This run uses the ASAP7 PDK with modified .lib files. The gates' delay, capacitance and power values were changed, so the results differ from those of the original ASAP7. The other PDK files (.lef, .gds, wire RC) are unchanged.

[src/rtl/arbitro_pkg.sv]
// rtl/arbitro_pkg.sv - shared defaults and FSM state type for the VC weighted round-robin arbiter
package arbitro_pkg;

  localparam int DATA_W_DEF   = 6;
  localparam int DEST_BIT_DEF = 4;

  typedef enum logic [1:0] {
    ST_IDLE  = 2'd0,
    ST_TURN0 = 2'd1,
    ST_TURN1 = 2'd2
  } arb_state_e;

endpackage

[src/rtl/arbitro_route_reg.sv]
// rtl/arbitro_route_reg.sv - registered demux steering a popped word to D0 or D1 by its destination bit
module arbitro_route_reg
  import arbitro_pkg::*;
#(
  parameter int DATA_W   = DATA_W_DEF,
  parameter int DEST_BIT = DEST_BIT_DEF
) (
  input  logic              clk,
  input  logic              reset,
  input  logic [DATA_W-1:0] in_data,
  input  logic              in_valid,
  output logic [DATA_W-1:0] d0_data,
  output logic              d0_push,
  output logic [DATA_W-1:0] d1_data,
  output logic              d1_push
);

  logic [DATA_W-1:0] d0_data_q, d0_data_d;
  logic [DATA_W-1:0] d1_data_q, d1_data_d;
  logic              d0_push_q, d0_push_d;
  logic              d1_push_q, d1_push_d;

  // Data registers hold between pushes; only the selected side is overwritten.
  always_comb begin
    d0_data_d = d0_data_q;
    d1_data_d = d1_data_q;
    d0_push_d = 1'b0;
    d1_push_d = 1'b0;
    if (in_valid) begin
      if (in_data[DEST_BIT]) begin
        d1_data_d = in_data;
        d1_push_d = 1'b1;
      end else begin
        d0_data_d = in_data;
        d0_push_d = 1'b1;
      end
    end
  end

  always_ff @(posedge clk or posedge reset) begin
    if (reset) begin
      d0_data_q <= '0;
      d1_data_q <= '0;
      d0_push_q <= 1'b0;
      d1_push_q <= 1'b0;
    end else begin
      d0_data_q <= d0_data_d;
      d1_data_q <= d1_data_d;
      d0_push_q <= d0_push_d;
      d1_push_q <= d1_push_d;
    end
  end

  assign d0_data = d0_data_q;
  assign d0_push = d0_push_q;
  assign d1_data = d1_data_q;
  assign d1_push = d1_push_q;

endmodule

[src/rtl/arbitro_wrr_vc.sv]
// rtl/arbitro_wrr_vc.sv - weighted round-robin scheduler from VC0/VC1 into destination FIFOs D0/D1
module arbitro_wrr_vc
  import arbitro_pkg::*;
#(
  parameter int DATA_W   = DATA_W_DEF,
  parameter int DEST_BIT = DEST_BIT_DEF,
  parameter int WEIGHT0  = 2,
  parameter int WEIGHT1  = 1
) (
  input  logic              clk,
  input  logic              reset,
  input  logic [DATA_W-1:0] vc0_data,
  input  logic              vc0_empty,
  input  logic [DATA_W-1:0] vc1_data,
  input  logic              vc1_empty,
  input  logic              d0_almost_full,
  input  logic              d1_almost_full,
  output logic              vc0_pop,
  output logic              vc1_pop,
  output logic [DATA_W-1:0] d0_data,
  output logic              d0_push,
  output logic [DATA_W-1:0] d1_data,
  output logic              d1_push,
  output logic              grant_vc
);

  localparam int WMAX  = (WEIGHT0 > WEIGHT1) ? WEIGHT0 : WEIGHT1;
  localparam int CNT_W = $clog2(WMAX + 1);
  localparam logic [CNT_W-1:0] W0_C  = CNT_W'(WEIGHT0);
  localparam logic [CNT_W-1:0] W1_C  = CNT_W'(WEIGHT1);
  localparam logic [CNT_W-1:0] ONE_C = CNT_W'(1);

  arb_state_e        state_q, state_d;
  logic [CNT_W-1:0]  burst_cnt_q, burst_cnt_d;
  logic              grant_vc_q, grant_vc_d;

  logic              elig0, elig1;
  logic              own_vc, own_elig, oth_elig;
  logic [CNT_W-1:0]  own_w;
  logic              gnt_valid, gnt_vc;
  logic [DATA_W-1:0] gnt_data;

  // A VC is only eligible when its head word's destination has room, so a
  // blocked head never stalls the other VC.
  assign elig0 = !vc0_empty && !(vc0_data[DEST_BIT] ? d1_almost_full : d0_almost_full);
  assign elig1 = !vc1_empty && !(vc1_data[DEST_BIT] ? d1_almost_full : d0_almost_full);

  assign own_vc   = (state_q == ST_TURN1);
  assign own_elig = own_vc ? elig1 : elig0;
  assign oth_elig = own_vc ? elig0 : elig1;
  assign own_w    = own_vc ? W1_C : W0_C;

  always_comb begin
    state_d     = state_q;
    burst_cnt_d = burst_cnt_q;
    gnt_valid   = 1'b0;
    gnt_vc      = 1'b0;
    if (state_q == ST_TURN0 || state_q == ST_TURN1) begin
      if (own_elig && (burst_cnt_q < own_w)) begin
        gnt_valid   = 1'b1;
        gnt_vc      = own_vc;
        burst_cnt_d = burst_cnt_q + ONE_C;
      end else if (oth_elig) begin
        gnt_valid   = 1'b1;
        gnt_vc      = !own_vc;
        state_d     = own_vc ? ST_TURN0 : ST_TURN1;
        burst_cnt_d = ONE_C;
      end else if (own_elig) begin
        // Burst spent but the other VC has nothing to send: keep going, saturated.
        gnt_valid   = 1'b1;
        gnt_vc      = own_vc;
        burst_cnt_d = own_w;
      end else begin
        state_d     = ST_IDLE;
        burst_cnt_d = '0;
      end
    end else begin
      state_d     = ST_IDLE;
      burst_cnt_d = '0;
      if (elig0) begin
        gnt_valid   = 1'b1;
        gnt_vc      = 1'b0;
        state_d     = ST_TURN0;
        burst_cnt_d = ONE_C;
      end else if (elig1) begin
        gnt_valid   = 1'b1;
        gnt_vc      = 1'b1;
        state_d     = ST_TURN1;
        burst_cnt_d = ONE_C;
      end
    end
  end

  assign grant_vc_d = gnt_valid ? gnt_vc : grant_vc_q;
  assign gnt_data   = gnt_vc ? vc1_data : vc0_data;

  always_ff @(posedge clk or posedge reset) begin
    if (reset) begin
      state_q     <= ST_IDLE;
      burst_cnt_q <= '0;
      grant_vc_q  <= 1'b0;
    end else begin
      state_q     <= state_d;
      burst_cnt_q <= burst_cnt_d;
      grant_vc_q  <= grant_vc_d;
    end
  end

  assign vc0_pop  = gnt_valid && !gnt_vc && !reset;
  assign vc1_pop  = gnt_valid &&  gnt_vc && !reset;
  assign grant_vc = grant_vc_q;

  arbitro_route_reg #(
    .DATA_W   (DATA_W),
    .DEST_BIT (DEST_BIT)
  ) u_route (
    .clk      (clk),
    .reset    (reset),
    .in_data  (gnt_data),
    .in_valid (gnt_valid),
    .d0_data  (d0_data),
    .d0_push  (d0_push),
    .d1_data  (d1_data),
    .d1_push  (d1_push)
  );

endmodule

[config.mk]
export PLATFORM = asap7
export DESIGN_NAME = arbitro_wrr_vc
export DESIGN_NICKNAME = d
export VERILOG_FILES = /design/src/rtl/arbitro_pkg.sv /design/src/rtl/arbitro_route_reg.sv /design/src/rtl/arbitro_wrr_vc.sv
export SDC_FILE = /design/constraint.sdc
export NUM_CORES = 1
export LEC_CHECK = 0
export BUFFER_PORTS_ARGS = -buffer_cell BUFx2_ASAP7_75t_R
export CAP_MARGIN = 20
export CORE_ASPECT_RATIO = 0.5
export CORE_MARGIN = 2.5
export CORE_UTILIZATION = 34
export CORNER = TC
export CTS_BUF_LIST = BUFx8_ASAP7_75t_R
export CTS_CLUSTER_SIZE = 24
export DETAILED_ROUTE_END_ITERATION = 10
export PLACE_DENSITY = 0.57
export SYNTH_ARGS = -nofsm -noshare
export SYNTH_HDL_FRONTEND = slang
export SYNTH_SLANG_ARGS = --single-unit
export TC_NLDM_LIB_FILES = /design/modified/asap7sc7p5t_AO_RVT_TT_nldm_211120.lib /design/modified/asap7sc7p5t_INVBUF_RVT_TT_nldm_220122.lib /design/modified/asap7sc7p5t_OA_RVT_TT_nldm_211120.lib /design/modified/asap7sc7p5t_SIMPLE_RVT_TT_nldm_211120.lib /design/modified/asap7sc7p5t_SEQ_RVT_TT_nldm_220123.lib
[constraint.sdc]
# times in ps, capacitances in fF
create_clock -name clk -period 345 [get_ports clk]
set_clock_uncertainty 15 [all_clocks]
set_input_delay 17.25 -clock clk [delete_from_list [all_inputs] [get_ports clk]]
set_output_delay 17.25 -clock clk [all_outputs]
set_load 0.5 [all_outputs]
[asap7_excerpts/config.mk]
# From asap7/config.mk (excerpt)
# A value set with ?= is a default, which the design's own settings replace.
export DONT_USE_CELLS          = *x1p*_ASAP7* *xp*_ASAP7*
export DONT_USE_CELLS          += SDF* ICG*
export IO_PLACER_H             ?= M4
export IO_PLACER_V             ?= M5
export MIN_ROUTING_LAYER       ?= M2
export MIN_CLK_ROUTING_LAYER   ?= M4
export MAX_ROUTING_LAYER       ?= M7
[asap7_excerpts/tech.lef]
# From asap7/lef/asap7_tech_1x_201209.lef (excerpt)
LAYER M2
  TYPE ROUTING ;
  DIRECTION HORIZONTAL ;
  WIDTH 0.018 ;
  PITCH 0.045 0.036 ;
END M2
LAYER M3
  TYPE ROUTING ;
  DIRECTION VERTICAL ;
  PITCH 0.036 ;
  WIDTH 0.018 ;
END M3
LAYER M4
  TYPE ROUTING ;
  DIRECTION HORIZONTAL ;
  PITCH 0.048 ;
  WIDTH 0.024 ;
END M4
LAYER M5
  TYPE ROUTING ;
  DIRECTION VERTICAL ;
  PITCH 0.048 ;
  WIDTH 0.024 ;
END M5
LAYER M6
  TYPE ROUTING ;
  DIRECTION HORIZONTAL ;
  PITCH 0.064 ;
  WIDTH 0.032 ;
END M6
LAYER M7
  TYPE ROUTING ;
  DIRECTION VERTICAL ;
  PITCH 0.064 ;
  WIDTH 0.032 ;
  TYPE ROUTING ;
  DIRECTION VERTICAL ;
END M7
# From asap7/lef/asap7sc7p5t_28_R_1x_220121a.lef (excerpt)
SITE asap7sc7p5t
  CLASS CORE ;
  SIZE 0.054 BY 0.270 ;
END asap7sc7p5t
[asap7_excerpts/setRC.tcl]
# From asap7/setRC.tcl (excerpt)
# Resistance in kohm and capacitance in fF, per um of wire. Final timing uses extracted values instead.
set_layer_rc -layer M2 -resistance 4.62311E-02 -capacitance 1.84542E-01
set_layer_rc -layer M3 -resistance 3.63251E-02 -capacitance 1.53955E-01
set_layer_rc -layer M4 -resistance 2.03083E-02 -capacitance 1.89434E-01
set_layer_rc -layer M5 -resistance 1.93005E-02 -capacitance 1.71593E-01
set_layer_rc -layer M6 -resistance 1.18619E-02 -capacitance 1.76146E-01
set_layer_rc -layer M7 -resistance 1.25311E-02 -capacitance 1.47030E-01
set_wire_rc -signal -resistance 3.23151E-02 -capacitance 1.73323E-01
set_wire_rc -clock -resistance 5.13971E-02 -capacitance 1.44549E-01
[asap7_excerpts/modified/cells.lib]
/* modified .lib (not the original values) */
/* An excerpt, not the whole library; the values are the modified ones that the flow read. Cells:
   for some kinds of gate, the type with the most total area after synthesis of run 1. It also
   covers part of the worst setup path after layout of run 1. Delay tables are given for some arcs
   of that path, cut to the rows and columns near its slews and loads. The other tables are samples,
   cut to their first index points. All files have the units and conditions of the first. Everything
   else is left out. */
/* /design/modified/asap7sc7p5t_AO_RVT_TT_nldm_211120.lib (modified) */
library (asap7sc7p5t_AO_RVT_TT_nldm_211120) {
  delay_model : table_lookup;
  capacitive_load_unit (1,ff);
  leakage_power_unit : "1pW";
  time_unit : "1ps";
  voltage_unit : "1V";
  input_threshold_pct_fall : 50;
  input_threshold_pct_rise : 50;
  nom_voltage : 0.7;
  output_threshold_pct_fall : 50;
  output_threshold_pct_rise : 50;
  slew_lower_threshold_pct_fall : 10;
  slew_lower_threshold_pct_rise : 10;
  slew_upper_threshold_pct_fall : 90;
  slew_upper_threshold_pct_rise : 90;
  lu_table_template (delay_template_7x7_x1) {
    variable_1 : input_net_transition;
    variable_2 : total_output_net_capacitance;
  }
  cell (AO211x2_ASAP7_75t_R) {
    area : 0.23328;
    leakage_power () {
      value : 129.558;
    }
    pin (Y) {
      direction : output;
      function : "(A1 * A2) + (B) + (C)";
    }
    pin (A1) {
      direction : input;
      capacitance : 1.08558;
    }
    pin (A2) {
      direction : input;
      capacitance : 1.02287;
    }
    pin (B) {
      direction : input;
      capacitance : 0.984161;
    }
    pin (C) {
      direction : input;
      capacitance : 1.03184;
    }
  }
  cell (AO31x2_ASAP7_75t_R) {
    area : 0.23328;
    pin (Y) {
      direction : output;
      function : "(A1 * A2 * A3) + (B)";
      timing () {
        related_pin : "A2";
        timing_sense : positive_unate;
        timing_type : combinational;
        cell_fall (delay_template_7x7_x1) {
          index_1 ("10, 20, 40");
          index_2 ("2.88, 5.76, 11.52");
          values ( \
            "29.0503, 35.4939, 47.3928", \
            "32.1636, 38.6171, 50.5278", \
            "37.446, 44.0336, 56.0082" \
          );
        }
      }
    }
    pin (A1) {
      direction : input;
      capacitance : 1.32907;
    }
    pin (A2) {
      direction : input;
      capacitance : 1.23713;
    }
    pin (A3) {
      direction : input;
      capacitance : 1.22478;
    }
    pin (B) {
      direction : input;
      capacitance : 1.09413;
    }
  }
}
/* /design/modified/asap7sc7p5t_INVBUF_RVT_TT_nldm_220122.lib (modified) */
library (asap7sc7p5t_INVBUF_RVT_TT_nldm_211120) {
  lu_table_template (delay_template_7x7_x1) {
    variable_1 : input_net_transition;
    variable_2 : total_output_net_capacitance;
  }
  cell (BUFx2_ASAP7_75t_R) {
    area : 0.0729;
    leakage_power () {
      value : 84.5841;
    }
    pin (Y) {
      direction : output;
      function : "A";
    }
    pin (A) {
      direction : input;
      capacitance : 0.625106;
    }
  }
  cell (BUFx6f_ASAP7_75t_R) {
    area : 0.1458;
    pin (Y) {
      direction : output;
      function : "A";
      timing () {
        related_pin : "A";
        timing_sense : positive_unate;
        timing_type : combinational;
        cell_fall (delay_template_7x7_x1) {
          index_1 ("20, 40, 80");
          index_2 ("2.88, 5.76, 11.52");
          values ( \
            "27.4259, 30.2878, 35.1482", \
            "35.1831, 38.187, 43.2163", \
            "45.8963, 49.1662, 54.4054" \
          );
        }
      }
    }
    pin (A) {
      direction : input;
      capacitance : 1.40736;
    }
  }
  cell (INVx1_ASAP7_75t_R) {
    area : 0.04374;
    leakage_power () {
      value : 31.2069;
    }
    pin (Y) {
      direction : output;
      function : "!A";
      timing () {
        related_pin : "A";
        timing_sense : negative_unate;
        timing_type : combinational;
        cell_rise (delay_template_7x7_x1) {
          index_1 ("10, 20");
          index_2 ("0.72, 1.44");
          values ( \
            "10.7002, 14.2876", \
            "14.2596, 18.7804" \
          );
        }
        cell_fall (delay_template_7x7_x1) {
          index_1 ("20, 40, 80, 160");
          index_2 ("0.72, 1.44, 2.88");
          values ( \
            "12.4305, 16.4504, 22.6341", \
            "16.3209, 21.9218, 30.2373", \
            "21.3497, 29.173, 40.8318", \
            "27.6978, 38.4238, 54.5696" \
          );
        }
      }
    }
    pin (A) {
      direction : input;
      capacitance : 0.743914;
    }
  }
}
/* /design/modified/asap7sc7p5t_OA_RVT_TT_nldm_211120.lib (modified) */
library (asap7sc7p5t_OA_RVT_TT_nldm_211120) {
  lu_table_template (delay_template_7x7_x1) {
    variable_1 : input_net_transition;
    variable_2 : total_output_net_capacitance;
  }
  power_lut_template (power_template_7x7_x1) {
    variable_1 : input_transition_time;
    variable_2 : total_output_net_capacitance;
  }
  cell (OA211x2_ASAP7_75t_R) {
    area : 0.11664;
    leakage_power () {
      value : 160.03;
    }
    pin (Y) {
      direction : output;
      function : "(A1 * B * C) + (A2 * B * C)";
      timing () {
        related_pin : "A1";
        timing_sense : positive_unate;
        timing_type : combinational;
        cell_rise (delay_template_7x7_x1) {
          index_1 ("5, 10, 20");
          index_2 ("1.44, 2.88");
          values ( \
            "38.8133, 44.9903", \
            "40.8922, 47.0768", \
            "45.4586, 51.6209" \
          );
        }
      }
      internal_power () {
        related_pin : "C";
        when : "(!A1 * A2 * B)";
        rise_power (power_template_7x7_x1) {
          index_1 ("5, 10");
          index_2 ("1.44, 2.88, 5.76");
          values ( \
            "0.135014, 0.139449, 0.145115", \
            "0.1336, 0.138134, 0.14419" \
          );
        }
      }
    }
    pin (A1) {
      direction : input;
      capacitance : 0.492973;
    }
    pin (A2) {
      direction : input;
      capacitance : 0.522077;
    }
    pin (B) {
      direction : input;
      capacitance : 0.39775;
    }
    pin (C) {
      direction : input;
      capacitance : 0.408499;
    }
  }
}
/* /design/modified/asap7sc7p5t_SIMPLE_RVT_TT_nldm_211120.lib (modified) */
library (asap7sc7p5t_SIMPLE_RVT_TT_nldm_211120) {
  lu_table_template (delay_template_7x7_x1) {
    variable_1 : input_net_transition;
    variable_2 : total_output_net_capacitance;
  }
  power_lut_template (power_template_7x7_x1) {
    variable_1 : input_transition_time;
    variable_2 : total_output_net_capacitance;
  }
  cell (AND2x2_ASAP7_75t_R) {
    area : 0.08748;
    leakage_power () {
      value : 155.777;
    }
    pin (Y) {
      direction : output;
      function : "(A * B)";
      timing () {
        related_pin : "A";
        timing_sense : positive_unate;
        timing_type : combinational;
        cell_rise (delay_template_7x7_x1) {
          index_1 ("5, 10, 20");
          index_2 ("1.44, 2.88, 5.76");
          values ( \
            "27.6665, 32.7681, 41.6318", \
            "29.391, 34.4773, 43.3751", \
            "32.6779, 37.7554, 46.6305" \
          );
        }
      }
    }
    pin (A) {
      direction : input;
      capacitance : 0.492993;
    }
    pin (B) {
      direction : input;
      capacitance : 0.536848;
    }
  }
  cell (NAND2x1_ASAP7_75t_R) {
    area : 0.08748;
    leakage_power () {
      value : 50.1795;
    }
    pin (Y) {
      direction : output;
      function : "(!A) + (!B)";
      timing () {
        related_pin : "A";
        timing_sense : negative_unate;
        timing_type : combinational;
        cell_rise (delay_template_7x7_x1) {
          index_1 ("5, 10");
          index_2 ("0.72, 1.44, 2.88");
          values ( \
            "9.85825, 12.6742, 18.1667", \
            "11.4879, 14.3963, 19.8704" \
          );
        }
      }
    }
    pin (A) {
      direction : input;
      capacitance : 0.81195;
    }
    pin (B) {
      direction : input;
      capacitance : 0.812071;
    }
  }
  cell (NOR2x2_ASAP7_75t_R) {
    area : 0.1458;
    leakage_power () {
      value : 132.942;
    }
    pin (Y) {
      direction : output;
      function : "(!A * !B)";
      timing () {
        related_pin : "A";
        timing_sense : negative_unate;
        timing_type : combinational;
        cell_rise (delay_template_7x7_x1) {
          index_1 ("5, 10");
          index_2 ("1.44, 2.88");
          values ( \
            "9.70747, 12.6848", \
            "11.2599, 14.2564" \
          );
        }
      }
    }
    pin (A) {
      direction : input;
      capacitance : 1.85356;
    }
    pin (B) {
      direction : input;
      capacitance : 1.9688;
    }
  }
  cell (OR3x1_ASAP7_75t_R) {
    area : 0.08748;
    pin (Y) {
      direction : output;
      function : "(A) + (B) + (C)";
      timing () {
        related_pin : "A";
        timing_sense : positive_unate;
        timing_type : combinational;
        cell_fall (delay_template_7x7_x1) {
          index_1 ("5, 10, 20");
          index_2 ("0.72, 1.44, 2.88");
          values ( \
            "30.1226, 34.3283, 41.278", \
            "31.3392, 35.5461, 42.4737", \
            "34.6974, 38.8942, 45.8133" \
          );
        }
      }
    }
    pin (A) {
      direction : input;
      capacitance : 0.496868;
    }
    pin (B) {
      direction : input;
      capacitance : 0.464572;
    }
    pin (C) {
      direction : input;
      capacitance : 0.464812;
    }
  }
  cell (OR4x1_ASAP7_75t_R) {
    area : 0.10206;
    leakage_power () {
      value : 69.285;
    }
    pin (Y) {
      direction : output;
      function : "(A) + (B) + (C) + (D)";
      timing () {
        related_pin : "B";
        timing_sense : positive_unate;
        timing_type : combinational;
        cell_fall (delay_template_7x7_x1) {
          index_1 ("20, 40, 80");
          index_2 ("0.72, 1.44, 2.88, 5.76");
          values ( \
            "43.9175, 48.6769, 56.3924, 69.3154", \
            "49.347, 54.0904, 61.8532, 74.7618", \
            "57.7862, 62.7842, 70.7728, 84.0431" \
          );
        }
      }
      internal_power () {
        related_pin : "D";
        rise_power (power_template_7x7_x1) {
          index_1 ("5, 10, 20");
          index_2 ("0.72, 1.44");
          values ( \
            "0.0961952, 0.100153", \
            "0.0931204, 0.0968892", \
            "0.0891498, 0.0918894" \
          );
        }
      }
    }
    pin (A) {
      direction : input;
      capacitance : 0.500787;
    }
    pin (B) {
      direction : input;
      capacitance : 0.463558;
    }
    pin (C) {
      direction : input;
      capacitance : 0.460133;
    }
    pin (D) {
      direction : input;
      capacitance : 0.476475;
    }
  }
  cell (TIEHIx1_ASAP7_75t_R) {
    area : 0.04374;
    leakage_power () {
      value : 0.605015;
    }
    pin (H) {
      direction : output;
      function : "1";
    }
  }
}
/* /design/modified/asap7sc7p5t_SEQ_RVT_TT_nldm_220123.lib (modified) */
library (asap7sc7p5t_SEQ_RVT_TT_nldm_220123) {
  lu_table_template (delay_template_7x7) {
    variable_1 : input_net_transition;
    variable_2 : total_output_net_capacitance;
  }
  power_lut_template (passive_power_template_7x1) {
    variable_1 : input_transition_time;
  }
  cell (DFFASRHQNx1_ASAP7_75t_R) {
    area : 0.37908;
    leakage_power () {
      value : 199.103;
    }
    pin (QN) {
      direction : output;
      function : "IQN";
      timing () {
        related_pin : "CLK";
        timing_sense : non_unate;
        timing_type : rising_edge;
        cell_rise (delay_template_7x7) {
          index_1 ("10, 20");
          index_2 ("1.44, 2.88");
          values ( \
            "75.6543, 86.7495", \
            "80.0388, 91.1221" \
          );
        }
      }
    }
    pin (CLK) {
      direction : input;
      capacitance : 0.476786;
      internal_power () {
        when : "(!D * !RESETN * !SETN * !QN)";
        rise_power (passive_power_template_7x1) {
          index_1 ("5, 10");
          values ( \
            "0.234972, 0.232415" \
          );
        }
      }
    }
    pin (D) {
      direction : input;
      capacitance : 0.578529;
    }
    pin (RESETN) {
      direction : input;
      capacitance : 0.761984;
    }
    pin (SETN) {
      direction : input;
      capacitance : 1.11183;
    }
    ff (IQN,IQNN) {
      clear : "!SETN";
      clocked_on : "CLK";
      next_state : "!D";
      preset : "!RESETN";
    }
  }
}
Results with the modified .lib:
; ---- Word level (Yosys, flattened, before mapping)
; Index checks and enable logic that the tools add are counted.
[word_totals]
regBits = 18
latch_bits = 0
mem_bits_ro = 0
out_inout_bits = 17
input_bits = 18
n_memories = 0
ramBits = 0
[op_classes]
div_mod_pow = 0
mux = 33
addsub = 1
n_bitwise = 1
reduce_logical = 18
n_mul = 0
n_eq_ne = 4
shifts = 0
magnitude_cmp = 1
[ops]
columns = cell, count
row1 = $mux W2, 11
row2 = $mux W1, 21
row3 = $logic_and A1 B1 Y1, 7
row4 = $logic_not A1 Y1, 7
row5 = $mux W6, 1
row6 = $reduce_and A2 Y1, 3
row7 = $ne A3 B3 Y1 const B, 1
row8 = $add A2 B1 Y2 const B, 1
row9 = $eq A2 B1 Y1 const B, 1
row10 = $eq A2 B2 Y1 const B, 1
row11 = $lt A2 B2 Y1, 1
row12 = $ne A2 B2 Y1 const B, 1
row13 = $logic_or A1 B1 Y1, 1
row14 = $not A1 Y1, 1

; ---- Depth between registers and ports, before layout
; Gate-level depths: netlist of run 1.
[depth]
ltp_word = 11
depth_mapped = 8
mapped_depth_nobuf = 6

; ---- By module
; Synthesis of run 1 repeated with hierarchy kept, for this count alone.
[hier_totals]
hier_cells = 104
area_unflattened_um2 = 14.070
[by_module_without_submodules]
columns = module, area_each_um2, instances, cells_each
row1 = arbitro_route_reg, 8.121, 1, 55
row2 = arbitro_wrr_vc, 5.949, 1, 49

; ---- Worst setup path before layout of run 1
; Ideal clock, no wire load.
[synth_timing]
kind = register to register
from = register burst_cnt_q[1]
to = register u_route.d0_data_q[1] (netlist: u_route.d0_data[1])
t_required_ps = 319.9
slack_ps = -9.6
period_less_slack_ps = 354.6
path_stages_with_launch = 7
n_path_buf = 1
arrival_time_ps = 329.5
setup_time_ps = 10.1
path_cell_list = DFFASRHQNx1 -> INVx1 -> OR4x1 -> AO31x2 -> BUFx2 -> OR4x1 -> OA211x2
[synth_via]
elab_chain_len = 7
[synth_rtl]
columns = item, line
row1 = from (decl), arbitro_wrr_vc.sv:34  ; logic [CNT_W-1:0] burst_cnt_q, burst_cnt_d;
row2 = from (signal assigned), arbitro_wrr_vc.sv:104  ; burst_cnt_q <= burst_cnt_d;
row3 = $lt A2 B2 Y1 (*), arbitro_wrr_vc.sv:59  ; if (own_elig && (burst_cnt_q < own_w)) begin
row4 = $logic_and A1 B1 Y1 (*), arbitro_wrr_vc.sv:59
row5 = $mux W1, arbitro_wrr_vc.sv:59
row6 = $mux W1, arbitro_wrr_vc.sv:58  ; if (state_q == ST_TURN0 || state_q == ST_TURN1) begin
row7 = $mux W6, arbitro_wrr_vc.sv:95  ; assign gnt_data = gnt_vc ? vc1_data : vc0_data;
row8 = $not A1 Y1 (no source line), -
row9 = $reduce_and A2 Y1 (no source line), -
row10 = to (signal assigned), arbitro_route_reg.sv:47  ; d0_data_q <= d0_data_d;
row11 = to (decl), arbitro_route_reg.sv:18  ; logic [DATA_W-1:0] d0_data_q, d0_data_d;
; Every way passes the cells marked *; elsewhere a longest branch is shown, timed or not.
; A chain may end at the register's enable or synchronous reset.

; ---- Worst setup path after layout of run 1
[layout_timing]
from = register burst_cnt_q[1]
to = output port vc1_pop
[layout_via]
elab_chain_len = 6
[layout_rtl]
columns = item, line
row1 = $lt A2 B2 Y1 (*), arbitro_wrr_vc.sv:59
row2 = $logic_and A1 B1 Y1 (*), arbitro_wrr_vc.sv:59
row3 = $mux W1, arbitro_wrr_vc.sv:59
row4 = $mux W1, arbitro_wrr_vc.sv:58
row5 = $logic_and A1 B1 Y1 (*) (2 in a row), arbitro_wrr_vc.sv:110  ; assign vc1_pop = gnt_valid && gnt_vc && !reset;
row6 = to (decl), arbitro_wrr_vc.sv:19  ; output logic vc1_pop,
; Marked as above.

; ---- Cells and area after synthesis of run 1, for the excerpt's cell types
[synth_cells_by_type]
columns = lib_cell, count, total_area_um2
row1 = DFFASRHQNx1, 18, 6.823
row2 = OR4x1, 16, 1.633
row3 = OA211x2, 11, 1.283
row4 = INVx1, 22, 0.962
row5 = NAND2x1, 10, 0.875
row6 = OR3x1, 10, 0.875
row7 = AO211x2, 2, 0.467
row8 = BUFx2, 4, 0.292
row9 = AND2x2, 3, 0.262
row10 = AO31x2, 1, 0.233
row11 = BUFx6f, 1, 0.146
row12 = NOR2x2, 1, 0.146
row13 = TIEHIx1, 1, 0.044
row14 = other types (13), 20, 2.304
row15 = all cells, 120, 16.344

; ---- Slew, load and delay along the final worst setup path of run 1
; With extracted wires. A load is pins plus wire; the timer also models wire resistance, so a delay can differ from the table's value at that load.
[layout_launch]
kind = register to output
launch_clock_arrival_ps = 58.9
[layout_path_arcs]
columns = lib_cell, pins, edges, input_wire_delay_ps, in_slew_ps, output_load_fF, cell_delay_ps, t_out_ps
row1 = DFFASRHQNx1, CLK -> QN, rise -> rise, 0.0, 20.0, 2.13, 85.2, 144.2
row2 = INVx1, A -> Y, rise -> fall, 0.1, 42.8, 1.14, 20.0, 164.3
row3 = OR4x1, B -> Y, fall -> fall, 0.1, 21.9, 2.20, 53.1, 217.5
row4 = AO31x2, A2 -> Y, fall -> fall, 0.3, 29.6, 4.64, 38.3, 256.1
row5 = BUFx6f, A -> Y, fall -> fall, 0.5, 27.2, 4.04, 31.2, 287.8
row6 = OR3x1, A -> Y, fall -> fall, 0.6, 13.0, 0.79, 32.7, 321.1
row7 = INVx1, A -> Y, fall -> rise, 0.1, 15.3, 0.79, 13.0, 334.1
row8 = BUFx3, A -> Y, rise -> rise, 0.1, 14.3, 0.73, 22.4, 356.6
[layout_path_end]
arrival_time_ps = 356.6
t_required_ps = 312.8
slack_ps = -43.9

Results with the modified .lib:
==> run summary, run 1 <==
========================================================================================================
Status                                                                                      finished with violations
Failing checks                                                                              negative setup slack
Part of the Yosys area used for sequential elements                                                41.7%
Detail Placement HPWL                                                                             344 um
Global-route wire length before repair                                                            669 um
Starting density of the core                                                                       36.6%
Uppermost metal layer occupied by signal nets                                                         M5
Core ar.                                                                                        44.6 um2
Clock H-tree levels                                                                                    1
Average detailed-routed wire length per instance                                                 1.92 um
Total negative setup slack                                                                       -387 ps
Nets                                                                                                 210
Area share of fa/ha/maj cells after synthesis                                                         0%
Pre-CTS worst setup slack                                                                       -12.4 ps
Clock tree from TritonCTS                                                                           done
Synth async-reset ratio                                                                             100%
Max-cap violation count                                                                                0
Startpoint Class                                                                               flip-flop
Min-Delay Startpoint                                                                           vc0_empty
Largest fanout on the critical path                                                                    6
CP endpoint kind                                                                            primary output
Overflow left after global routing                                                                     0
Reg-to-reg slack, setup                                                                           -35 ps
Final antenna-violating net count                                                                      0
M3 Wirelength                                                                                     193 um
Peak clock frequency supported by timing                                                        2570 MHz
Later-pin clock latency in the skew report                                                         59 ps
Number of I/O port buffers                                                                            33
Layout cell share with drive strength beyond 1                                                     44.0%
Routed WL                                                                                         433 um
Die H                                                                                            9.90 um
Routed length on M4                                                                                42 um
Master cell of the clock root buffer                                                        BUFx8_ASAP7_75t_R
Setup-failing EPs final                                                                               15
I/O pin cnt                                                                                           35
CP arrival                                                                                        357 ps
Worst hold path type                                                                        primary input to flip-flop
Unrepaired setup endpoints after global routing                                                     true
Synthesized-area fraction occupied by and/or/nand/nor cells                                        27.2%
Total standard cell area after synthesis                                                        16.3 um2
Count of pins over their slew limit                                                                    0
Category of the most critical setup path                                                    flip-flop to primary output
Area grow syn2layout                                                                               40.1%
Power density over the cells                                                                 8240 nW/um2
Fraction of the mapped netlist area in compound gates                                              19.4%
All-Layer GR Usage                                                                                 3.64%
Final worst path period share                                                                       113%
Via count of the first global-routing pass                                                          1306
Pin slew with the least headroom to its limit                                                     200 ps
Synth Area per Inst                                                                            0.136 um2
Warning count from the yosys run                                                                       1
Cell count after synthesis                                                                           120
Worst setup startpoint                                                                      burst_cnt_q[1]
Largest net degree at the start of global routing                                                     19
Worst-case vdd ir drop                                                                           1.84 mV
Number of buffers inserted during clock tree synthesis                                                 3
Minimum setup slack in the final design                                                         -43.9 ps
DR pass1 iterations                                                                                    3
Die Outline Area                                                                                 147 um2
Detailed router's first-iteration violation count                                                     32
XOR/XNOR share of the synthesized area                                                                0%
Maximum clock insertion buffer count                                                                   2
Hold Worst Slack                                                                                 3.80 ps
Data required time of the worst path                                                              313 ps
Combinational family with the most area after synthesis                                     simple AND/OR/NAND/NOR gates
Clock sink count                                                                                      18
Tightest slew margin relative to the limit                                                         37.5%
Post-synth top flop                                                                         DFFASRHQNx1_ASAP7_75t_R
Cell Rows                                                                                             17
Post-CTS clock slew at the launch and capture registers of the worst setup and hold paths          20 ps
Average vias per placed instance                                                                    6.21
Via count                                                                                           1397
Chip Width                                                                                       14.8 um
Leakage power total                                                                              11.9 nW
Startpoint of the worst register-to-register path                                           burst_cnt_q[1]
Total routed wire length on the M2 layer                                                          159 um
Weighted congestion at the end of routability-driven global placement                              0.558
Diode insertion count for antenna repair                                                               0
Final hold viol count                                                                                  0
Post-synthesis cell type count                                                                        26
Register bit count reported by yosys                                                                  18
Remaining DRCs                                                                                         0
Final critical-path required period                                                               389 ps
========================================================================================================
## flip-flops by register name, summed over array words and instances (netlist names)
signal	cells
state_q	2
u_route.d0_push	1
burst_cnt_q	2
u_route.d1_data	6
u_route.d0_data	5
grant_vc	1
u_route.d1_push	1
## layout by cell type, fill, tap and decap left out
| cell | synthesis | final |
|---|---|---|
| AND2x2_ASAP7_75t_R | 3 | 3 |
| AND2x4_ASAP7_75t_R | 1 | 1 |
| AND3x1_ASAP7_75t_R | 1 | 1 |
| AND4x1_ASAP7_75t_R | 1 | 1 |
| AND5x1_ASAP7_75t_R | 2 | 2 |
| AO211x2_ASAP7_75t_R | 2 | 2 |
| AO21x1_ASAP7_75t_R | 5 | 4 |
| AO21x2_ASAP7_75t_R | 0 | 1 |
| AO221x1_ASAP7_75t_R | 1 | 1 |
| AO22x2_ASAP7_75t_R | 0 | 2 |
| AO31x2_ASAP7_75t_R | 1 | 1 |
| AOI211x1_ASAP7_75t_R | 2 | 2 |
| BUFx2_ASAP7_75t_R | 4 | 32 |
| BUFx3_ASAP7_75t_R | 0 | 18 |
| BUFx6f_ASAP7_75t_R | 1 | 6 |
| BUFx8_ASAP7_75t_R | 0 | 4 |
| DFFASRHQNx1_ASAP7_75t_R | 18 | 18 |
| INVx1_ASAP7_75t_R | 22 | 22 |
| INVx2_ASAP7_75t_R | 1 | 1 |
| INVx4_ASAP7_75t_R | 1 | 1 |
| NAND2x1_ASAP7_75t_R | 10 | 10 |
| NOR2x1_ASAP7_75t_R | 1 | 1 |
| NOR2x2_ASAP7_75t_R | 1 | 1 |
| OA211x2_ASAP7_75t_R | 11 | 11 |
| OR3x1_ASAP7_75t_R | 10 | 10 |
| OR4x1_ASAP7_75t_R | 16 | 16 |
| TIEHIx1_ASAP7_75t_R | 1 | 18 |
| TIELOx1_ASAP7_75t_R | 1 | 1 |
## stage by stage
stage	std cells	utilization [%]	total power [mW]	area [um2]
after floorplan	137	-	0.101	17.2
after detailed placement	211	47.3	0.125	21.1
after global placement	211	47.3	0.125	21.1
final	225	51.3	0.189	22.9
after CTS	220	50.0	0.188	22.3
after global routing	225	51.3	0.197	22.9
## worst max-delay path: stages (launching register included)
cell                     delay [ps]
DFFASRHQNx1_ASAP7_75t_R          85
INVx1_ASAP7_75t_R                20
OR4x1_ASAP7_75t_R                53
AO31x2_ASAP7_75t_R               38
BUFx6f_ASAP7_75t_R               31
OR3x1_ASAP7_75t_R                33
INVx1_ASAP7_75t_R                13
BUFx3_ASAP7_75t_R                22
## logic make-up after synthesis
family | count (synthesis)
compound gates | 24
buf+inv | 30
flops | 18
other cells | 2
simple gates | 46
## worst paths after layout
| path | to | cells after the start |
|---|---|---|
| min in group asynchronous | grant_vc | 3 |
| max | vc1_pop | 7 |
| min | burst_cnt_q[1] | 3 |
| max reg2reg | u_route.d0_data[5] | 7 |
| min reg2reg | u_route.d1_data[4] | 2 |
| max in group asynchronous | u_route.d1_data[5] | 3 |
## Yosys cell counts (all sizes together), types with 2 or more instances
cell type	instances	area (um2)
OA211	11	1.28
AOI211	2	0.350
BUF	6	0.700
DFFASRHQN	18	6.82
AND2	4	0.408
AO21	5	0.437
AND5	2	0.233
AO22	2	0.262
NOR2	2	0.233
AO211	2	0.467
OR3	10	0.875
NAND2	10	0.875
OR4	16	1.63
INV	24	1.11
## power breakdown
group          total (mW)  internal, mW  switching (mW)  leakage (nW)
logic              0.0625        0.0328          0.0297          9.11
registers          0.0654        0.0585         0.00690          2.24
clock network      0.0608        0.0384          0.0224         0.592
total               0.189         0.130          0.0590          11.9
## cell type report
cell class	count	area (um2)
tie	19	0.831
multi-input combinational	70	7.67
tap	34	0.991
timing repair buffer	56	4.78
fill	265	21.7
inverter	24	1.11
clock buffer	4	0.700
sequential	18	6.82
## timing repair
action | 4_1_cts | 5_1_grt
setup endpoints to repair | 15 | 15
resized for setup | 5 | 6
endpoints found under the hold margin | 18 | 0
hold buffers | 1 | 0
setup buffers | 4 | 5
pin swaps | 12 | 5
## metal layers
layer / track usage, % / vias to the layer above
M1: - / 545
M2: 7.40 / 747
M3: 6.64 / 72
M4: 1.77 / 33
M5: 2.11 / 0
M6: 0 / 0
M7: 0 / -
No activity file was read; power rests on OpenSTA's default activity.
==> run 2: changes to the inputs <==
- PLACE_DENSITY: 0.57 -> 0.55
- clock period: 345 -> 370 ps (I/O delays scaled with it)
Results with the modified .lib:
==> run summary, run 2 (synthesis results as in run 1) <==
========================================================================================================
Chip Width                                                                                       14.8 um   unchanged
CP arrival                                                                                        359 ps   was 357 ps
Cell Rows                                                                                             17   unchanged
Number of buffers inserted during clock tree synthesis                                                 3   unchanged
Largest net degree at the start of global routing                                                     21   was 19
Final critical-path required period                                                               392 ps
Detail Placement HPWL                                                                             334 um   was 344 um
Total negative setup slack                                                                       -157 ps   was -387 ps
Final antenna-violating net count                                                                      0   unchanged
Later-pin clock latency in the skew report                                                         60 ps   was 59 ps
Data required time of the worst path                                                              337 ps   was 313 ps
Status                                                                                      finished with violations   unchanged
Via count of the first global-routing pass                                                          1274   was 1306
Clock sink count                                                                                      18   unchanged
Global-route track usage on M2                                                                     6.84%   was 7.40%
Commonest cells after routing, fill and taps aside                                          33 x BUFx2_ASAP7_75t_R, 22 x INVx1_ASAP7_75t_R, 18 x DFFASRHQNx1_ASAP7_75t_R, 18 x TIEHIx1_ASAP7_75t_R, 16 x OR4x1_ASAP7_75t_R   was 32 x BUFx2_ASAP7_75t_R, 22 x INVx1_ASAP7_75t_R, 18 x DFFASRHQNx1_ASAP7_75t_R, 18 x TIEHIx1_ASAP7_75t_R, 18 x BUFx3_ASAP7_75t_R
Global-route wire length before repair                                                            653 um   was 669 um
Minimum setup slack in the final design                                                         -22.5 ps   was -43.9 ps
Unrepaired setup endpoints after global routing                                                     true   unchanged
Failing checks                                                                              negative setup slack   unchanged
Startpoint Class                                                                               flip-flop   unchanged
Final standard cell count with taps included and fillers excluded                                    212   was 225
Largest fanout on the critical path                                                                    4   was 6
Final Power                                                                                     0.170 mW   was 0.189 mW
Post-CTS clock slew at the launch and capture registers of the worst setup and hold paths          20 ps   about the same
Diode insertion count for antenna repair                                                               0   unchanged
Worst hold path type                                                                        primary input to flip-flop   unchanged
Core ar.                                                                                        44.6 um2   unchanged
Die H                                                                                            9.90 um   unchanged
Category of the most critical setup path                                                    flip-flop to primary output   unchanged
Remaining DRCs                                                                                         0   unchanged
Maximum clock insertion buffer count                                                                   2   unchanged
Nets                                                                                                 197   was 210
Power density over the cells                                                                 7890 nW/um2   was 8240 nW/um2
Average detailed-routed wire length per instance                                                 1.99 um   was 1.92 um
Master cell of the clock root buffer                                                        BUFx8_ASAP7_75t_R   unchanged
Peak clock frequency supported by timing                                                        2550 MHz
Fill cells                                                                                           265   unchanged
Pin slew with the least headroom to its limit                                                     198 ps   was 200 ps
Setup-failing EPs final                                                                               10   was 15
Area grow syn2layout                                                                               31.9%   was 40.1%
Tightest slew margin relative to the limit                                                         38.1%   was 37.5%
Largest register FFs                                                                                   6   unchanged
Detailed router's first-iteration violation count                                                     28   was 32
M4 Usage GRT                                                                                       1.39%   was 1.77%
Clock tree from TritonCTS                                                                           done   unchanged
Fraction of M3 tracks used by global routing                                                       6.83%   was 6.64%
Via count                                                                                           1337   was 1397
All-Layer GR Usage                                                                                 3.53%   was 3.64%
I/O pin cnt                                                                                           35   unchanged
Die Outline Area                                                                                 147 um2   unchanged
Placed Cells incl. Taps                                                                              204   was 211
Core Util, Final                                                                                   48.3%   was 51.3%
Layout cell share with drive strength beyond 1                                                     39.3%   was 44.0%
Routed WL                                                                                         422 um   was 433 um
Max-cap violation count                                                                                0   unchanged
Commonest non-fill, non-tap cell in the layout                                              BUFx2_ASAP7_75t_R   unchanged
Worst-case vdd ir drop                                                                           2.84 mV   was 1.84 mV
Final hold viol count                                                                                  0   unchanged
CP endpoint kind                                                                            primary output   unchanged
Clock H-tree levels                                                                                    1   unchanged
Overflow left after global routing                                                                     0   unchanged
Count of pins over their slew limit                                                                    0   unchanged
Average vias per placed instance                                                                    6.31   was 6.21
DR pass1 iterations                                                                                    3   unchanged
Leakage power total                                                                              10.6 nW   was 11.9 nW
Final worst path period share                                                                       106%
Starting density of the core                                                                       36.6%   unchanged
Weighted congestion at the end of routability-driven global placement                              0.522   was 0.558
Top Usage Layer GRT                                                                                   M2   unchanged
Number of I/O port buffers                                                                            33   unchanged
========================================================================================================
## run 2: cell count changes in the layout (fill, tap and decap cells not counted)
cell                before  now
BUFx6f_ASAP7_75t_R       6    3
AO21x1_ASAP7_75t_R       4    5
BUFx3_ASAP7_75t_R       18    7
BUFx2_ASAP7_75t_R       32   33
AO21x2_ASAP7_75t_R       1    0
## run 2: power breakdown
part           total (mW)  internal, mW  switching (mW)
combinational      0.0527        0.0263          0.0264
clock              0.0563        0.0358          0.0205
sequential         0.0611        0.0546         0.00657
## run 2: final timing paths
path,to,cells past startpoint,slack (ps),start
max in group asynchronous,u_route.d1_data[4],3,290,reset
hold reg to reg,grant_vc,2,80,grant_vc
min in group asynchronous,u_route.d0_data[2],3,10,reset
setup / recovery,vc1_pop,7,-22,burst_cnt_q[1]
hold / removal,u_route.d0_push,3,2,vc1_data[4]
setup reg to reg,u_route.d1_data[3],7,-17,burst_cnt_q[1]
## run 2: metal layers
metal	up-vias	wire length (um)
M7	-	0
M6	0	0
M5	0	43
M4	38	34
M3	81	196
M2	699	147
M1	519	-
## run 2: metrics by stage
step / worst slack (ps) / area [um2] / hold slack [ps]
6_report: -22.5 / 21.6 / 2.29
5_1_grt: -34.4 / 21.6 / 4.98
4_1_cts: -25.5 / 21.4 / 2.71
3_5_place_dp: 3.25 / 20.3 / 56.1
3_3_place_gp: 5.21 / 20.3 / 55.3
2_1_floorplan: 15.4 / 17.1 / 14.0
## run 2: what timing repair did
item / 4_1_cts / 5_1_grt
cloned: 0 / 1
setup buffers: 2 / 0
pin swaps: 5 / 5
endpoints found under the hold margin: 18 / 0
hold buffers: 1 / 0
endpoints found under the setup margin: 2 / 14
gates resized for setup: 6 / 4
## run 2: area by class of cell
| type | instances | area, um2 | share of cell area, % |
|---|---|---|---|
| multi-input combinational | 70 | 7.65 | 35.5 |
| clock buffer | 4 | 0.700 | 3.25 |
| timing repair buffer | 43 | 3.46 | 16.0 |
| sequential | 18 | 6.82 | 31.6 |
| tie | 19 | 0.831 | 3.85 |
| tap | 34 | 0.991 | 4.60 |
| inverter | 24 | 1.11 | 5.14 |
## run 2: worst max-delay path, stage by stage, from the launching register on
cell and delay, ps:
DFFASRHQNx1_ASAP7_75t_R 85, INVx1_ASAP7_75t_R 19, OR4x1_ASAP7_75t_R 55, AO31x2_ASAP7_75t_R 42
BUFx6f_ASAP7_75t_R 31, OR3x1_ASAP7_75t_R 32, INVx1_ASAP7_75t_R 13, BUFx3_ASAP7_75t_R 23
==> run 3: changes to the inputs <==
- REMOVE_ABC_BUFFERS: default -> 1
Results with the modified .lib:
==> run summary, run 3 (synthesis results as in run 1) <==
========================================================================================================
Failing checks                                                                              negative setup slack   unchanged
CP arrival                                                                                        363 ps   was 359 ps
Final antenna-violating net count                                                                      0   unchanged
Placed Cells incl. Taps                                                                              203   was 204
Total negative setup slack                                                                       -160 ps   was -157 ps
Commonest non-fill, non-tap cell in the layout                                              BUFx2_ASAP7_75t_R   unchanged
Min-Delay Startpoint                                                                         vc0_data[4]   was vc1_data[4]
Maximum clock insertion buffer count                                                                   2   unchanged
Status                                                                                      finished with violations   unchanged
Via count of the first global-routing pass                                                          1264   was 1274
Worst setup startpoint                                                                      burst_cnt_q[1]   unchanged
Worst-case vdd ir drop                                                                           2.77 mV   was 2.84 mV
Buffers and inverters on the worst path                                                                4   unchanged
Layout cell share with drive strength beyond 1                                                     38.9%   was 39.3%
Clock tree from TritonCTS                                                                           done   unchanged
Number of buffers inserted during clock tree synthesis                                                 3   unchanged
Routed WL                                                                                         428 um   was 422 um
Via count                                                                                           1356   was 1337
Largest register FFs                                                                                   6   unchanged
Die Outline Area                                                                                 147 um2   unchanged
Diode insertion count for antenna repair                                                               0   unchanged
Setup-failing EPs final                                                                               11   was 10
Nets                                                                                                 200   was 197
Clock H-tree levels                                                                                    1   unchanged
Category of the most critical setup path                                                    flip-flop to primary output   unchanged
Worst stage delay on the critical path                                                             89 ps   was 85 ps
Cell family contributing the most delay on the critical path                                  flip-flops   was simple AND/OR/NAND/NOR gates
Worst path slowest cell                                                                     DFFASRHQNx1_ASAP7_75t_R   unchanged
Placement-stage cell area                                                                       20.3 um2   about the same
I/O pin cnt                                                                                           35   unchanged
Final worst path period share                                                                       107%   was 106%
Power density over the cells                                                                 7460 nW/um2   was 7890 nW/um2
CP endpoint kind                                                                            primary output   unchanged
Post-CTS clock slew at the launch and capture registers of the worst setup and hold paths          18 ps   was 20 ps
Worst Hold Path Cells                                                                                  3   unchanged
Startpoint of the worst register-to-register path                                           burst_cnt_q[1]   unchanged
Max-cap violation count                                                                                0   unchanged
Master cell of the clock root buffer                                                        BUFx8_ASAP7_75t_R   unchanged
Startpoint Class                                                                               flip-flop   unchanged
Tightest slew margin relative to the limit                                                         36.6%   was 38.1%
Minimum setup slack in the final design                                                         -26.4 ps   was -22.5 ps
Worst hold path type                                                                        primary input to flip-flop   unchanged
Core ar.                                                                                        44.6 um2   unchanged
Unrepaired setup endpoints after global routing                                                     true   unchanged
Starting density of the core                                                                       36.6%   unchanged
Remaining DRCs                                                                                         0   unchanged
Most frequent cell on the critical path                                                     INVx1_ASAP7_75t_R   unchanged
Area grow syn2layout                                                                               32.1%   was 31.9%
Stages on worst setup path                                                                             7   unchanged
Largest net degree at the start of global routing                                                     21   unchanged
CP Capture Point                                                                                 vc1_pop   unchanged
Largest fanout on the critical path                                                                    4   unchanged
Post-Layout Inst Area                                                                           21.6 um2   about the same
Detail Placement HPWL                                                                             336 um   was 334 um
All-Layer GR Usage                                                                                 3.54%   was 3.53%
Weighted congestion at the end of routability-driven global placement                              0.532   was 0.522
Final critical-path required period                                                               396 ps   was 392 ps
Count of pins over their slew limit                                                                    0   unchanged
Cell Rows                                                                                             17   unchanged
Commonest cells after routing, fill and taps aside                                          35 x BUFx2_ASAP7_75t_R, 22 x INVx1_ASAP7_75t_R, 18 x DFFASRHQNx1_ASAP7_75t_R, 18 x TIEHIx1_ASAP7_75t_R, 16 x OR4x1_ASAP7_75t_R   was 33 x BUFx2_ASAP7_75t_R, 22 x INVx1_ASAP7_75t_R, 18 x DFFASRHQNx1_ASAP7_75t_R, 18 x TIEHIx1_ASAP7_75t_R, 16 x OR4x1_ASAP7_75t_R
Average vias per placed instance                                                                    6.34   was 6.31
Capturing point of the worst reg2reg path                                                   u_route.d1_data[0]   was u_route.d1_data[3]
Number of cell instances on the worst register-to-register path                                        7   unchanged
Overflow left after global routing                                                                     0   unchanged
Pin slew with the least headroom to its limit                                                     203 ps   was 198 ps
Later-pin clock latency in the skew report                                                         58 ps   was 60 ps
Average detailed-routed wire length per instance                                                 2.00 um   was 1.99 um
Global-route wire length before repair                                                            656 um   was 653 um
Detailed router's first-iteration violation count                                                     26   was 28
Clock sink count                                                                                      18   unchanged
Final standard cell count with taps included and fillers excluded                                    214   was 212
Die H                                                                                            9.90 um   unchanged
Chip Width                                                                                       14.8 um   unchanged
Reg-to-reg slack, setup                                                                           -18 ps   was -17 ps
Leakage power total                                                                              10.5 nW   was 10.6 nW
Data required time of the worst path                                                              337 ps   about the same
DR pass1 iterations                                                                                    4   was 3
Number of I/O port buffers                                                                            33   unchanged
Peak clock frequency supported by timing                                                        2520 MHz   was 2550 MHz
Final hold viol count                                                                                  0   unchanged
Chain of cells forming the critical path                                                    INVx1, OR4x1, AO31x2, BUFx6f, OR3x1, INVx1, BUFx3   unchanged
========================================================================================================
## run 3: tightest hold or removal path: stages
cell                 delay, ps
BUFx2_ASAP7_75t_R           19
BUFx2_ASAP7_75t_R           29
AO221x1_ASAP7_75t_R         32
## run 3: metrics by stage
stage	utilization, %	power [mW]	worst slack (ps)	hold slack [ps]
finish	48.4	0.161	-26.4	6.51
global route	48.4	0.168	-35.8	8.02
CTS	47.9	0.162	-25.9	6.40
detailed placement	45.5	0.113	7.02	45.8
global placement	45.5	0.113	8.44	45.9
floorplan	-	0.0911	4.92	11.6
## run 3: worst min path at each step
stage | to | slack [ps]
after floorplan | u_route.d1_push | 12
after global placement | u_route.d1_push | 46
after detailed placement | u_route.d1_push | 46
after CTS | u_route.d1_data[4] | 6
after global routing | u_route.d1_data[4] | 8
final | u_route.d1_data[4] | 7
## run 3: timing repair
item / 4_1_cts / 5_1_grt
setup buffers: 3 / 2
endpoints found under the hold margin: 20 / 0
endpoints found under the setup margin: 2 / 11
hold buffers: 4 / 0
resized for setup: 4 / 1
pin swaps: 5 / 1
## run 3: metal layers
metal	routed length, um	vias to the layer above	GRT usage [%]
M7	0	-	0
M6	0	0	0
M5	41	0	2.17
M4	30	32	1.58
M3	187	64	6.29
M2	169	736	7.44
M1	-	524	-
## run 3: where the power goes
| group | internal, mW | switching [mW] | total (mW) | leakage (nW) |
|---|---|---|---|---|
| Combinational | 0.0269 | 0.0264 | 0.0533 | 7.85 |
| Clock | 0.0270 | 0.0196 | 0.0467 | 0.444 |
| Sequential | 0.0546 | 0.00652 | 0.0611 | 2.24 |
| Total | 0.109 | 0.0526 | 0.161 | 10.5 |
## run 3: final cells by class
| cell class | instances | area, um2 |
|---|---|---|
| Fill cell | 267 | 23.0 |
| Multi-Input combinational cell | 70 | 7.63 |
| Sequential cell | 18 | 6.82 |
| Timing Repair Buffer | 46 | 3.69 |
| Inverter | 24 | 1.11 |
| Tap cell | 34 | 0.991 |
| Tie cell | 19 | 0.831 |
| Clock buffer | 3 | 0.525 |
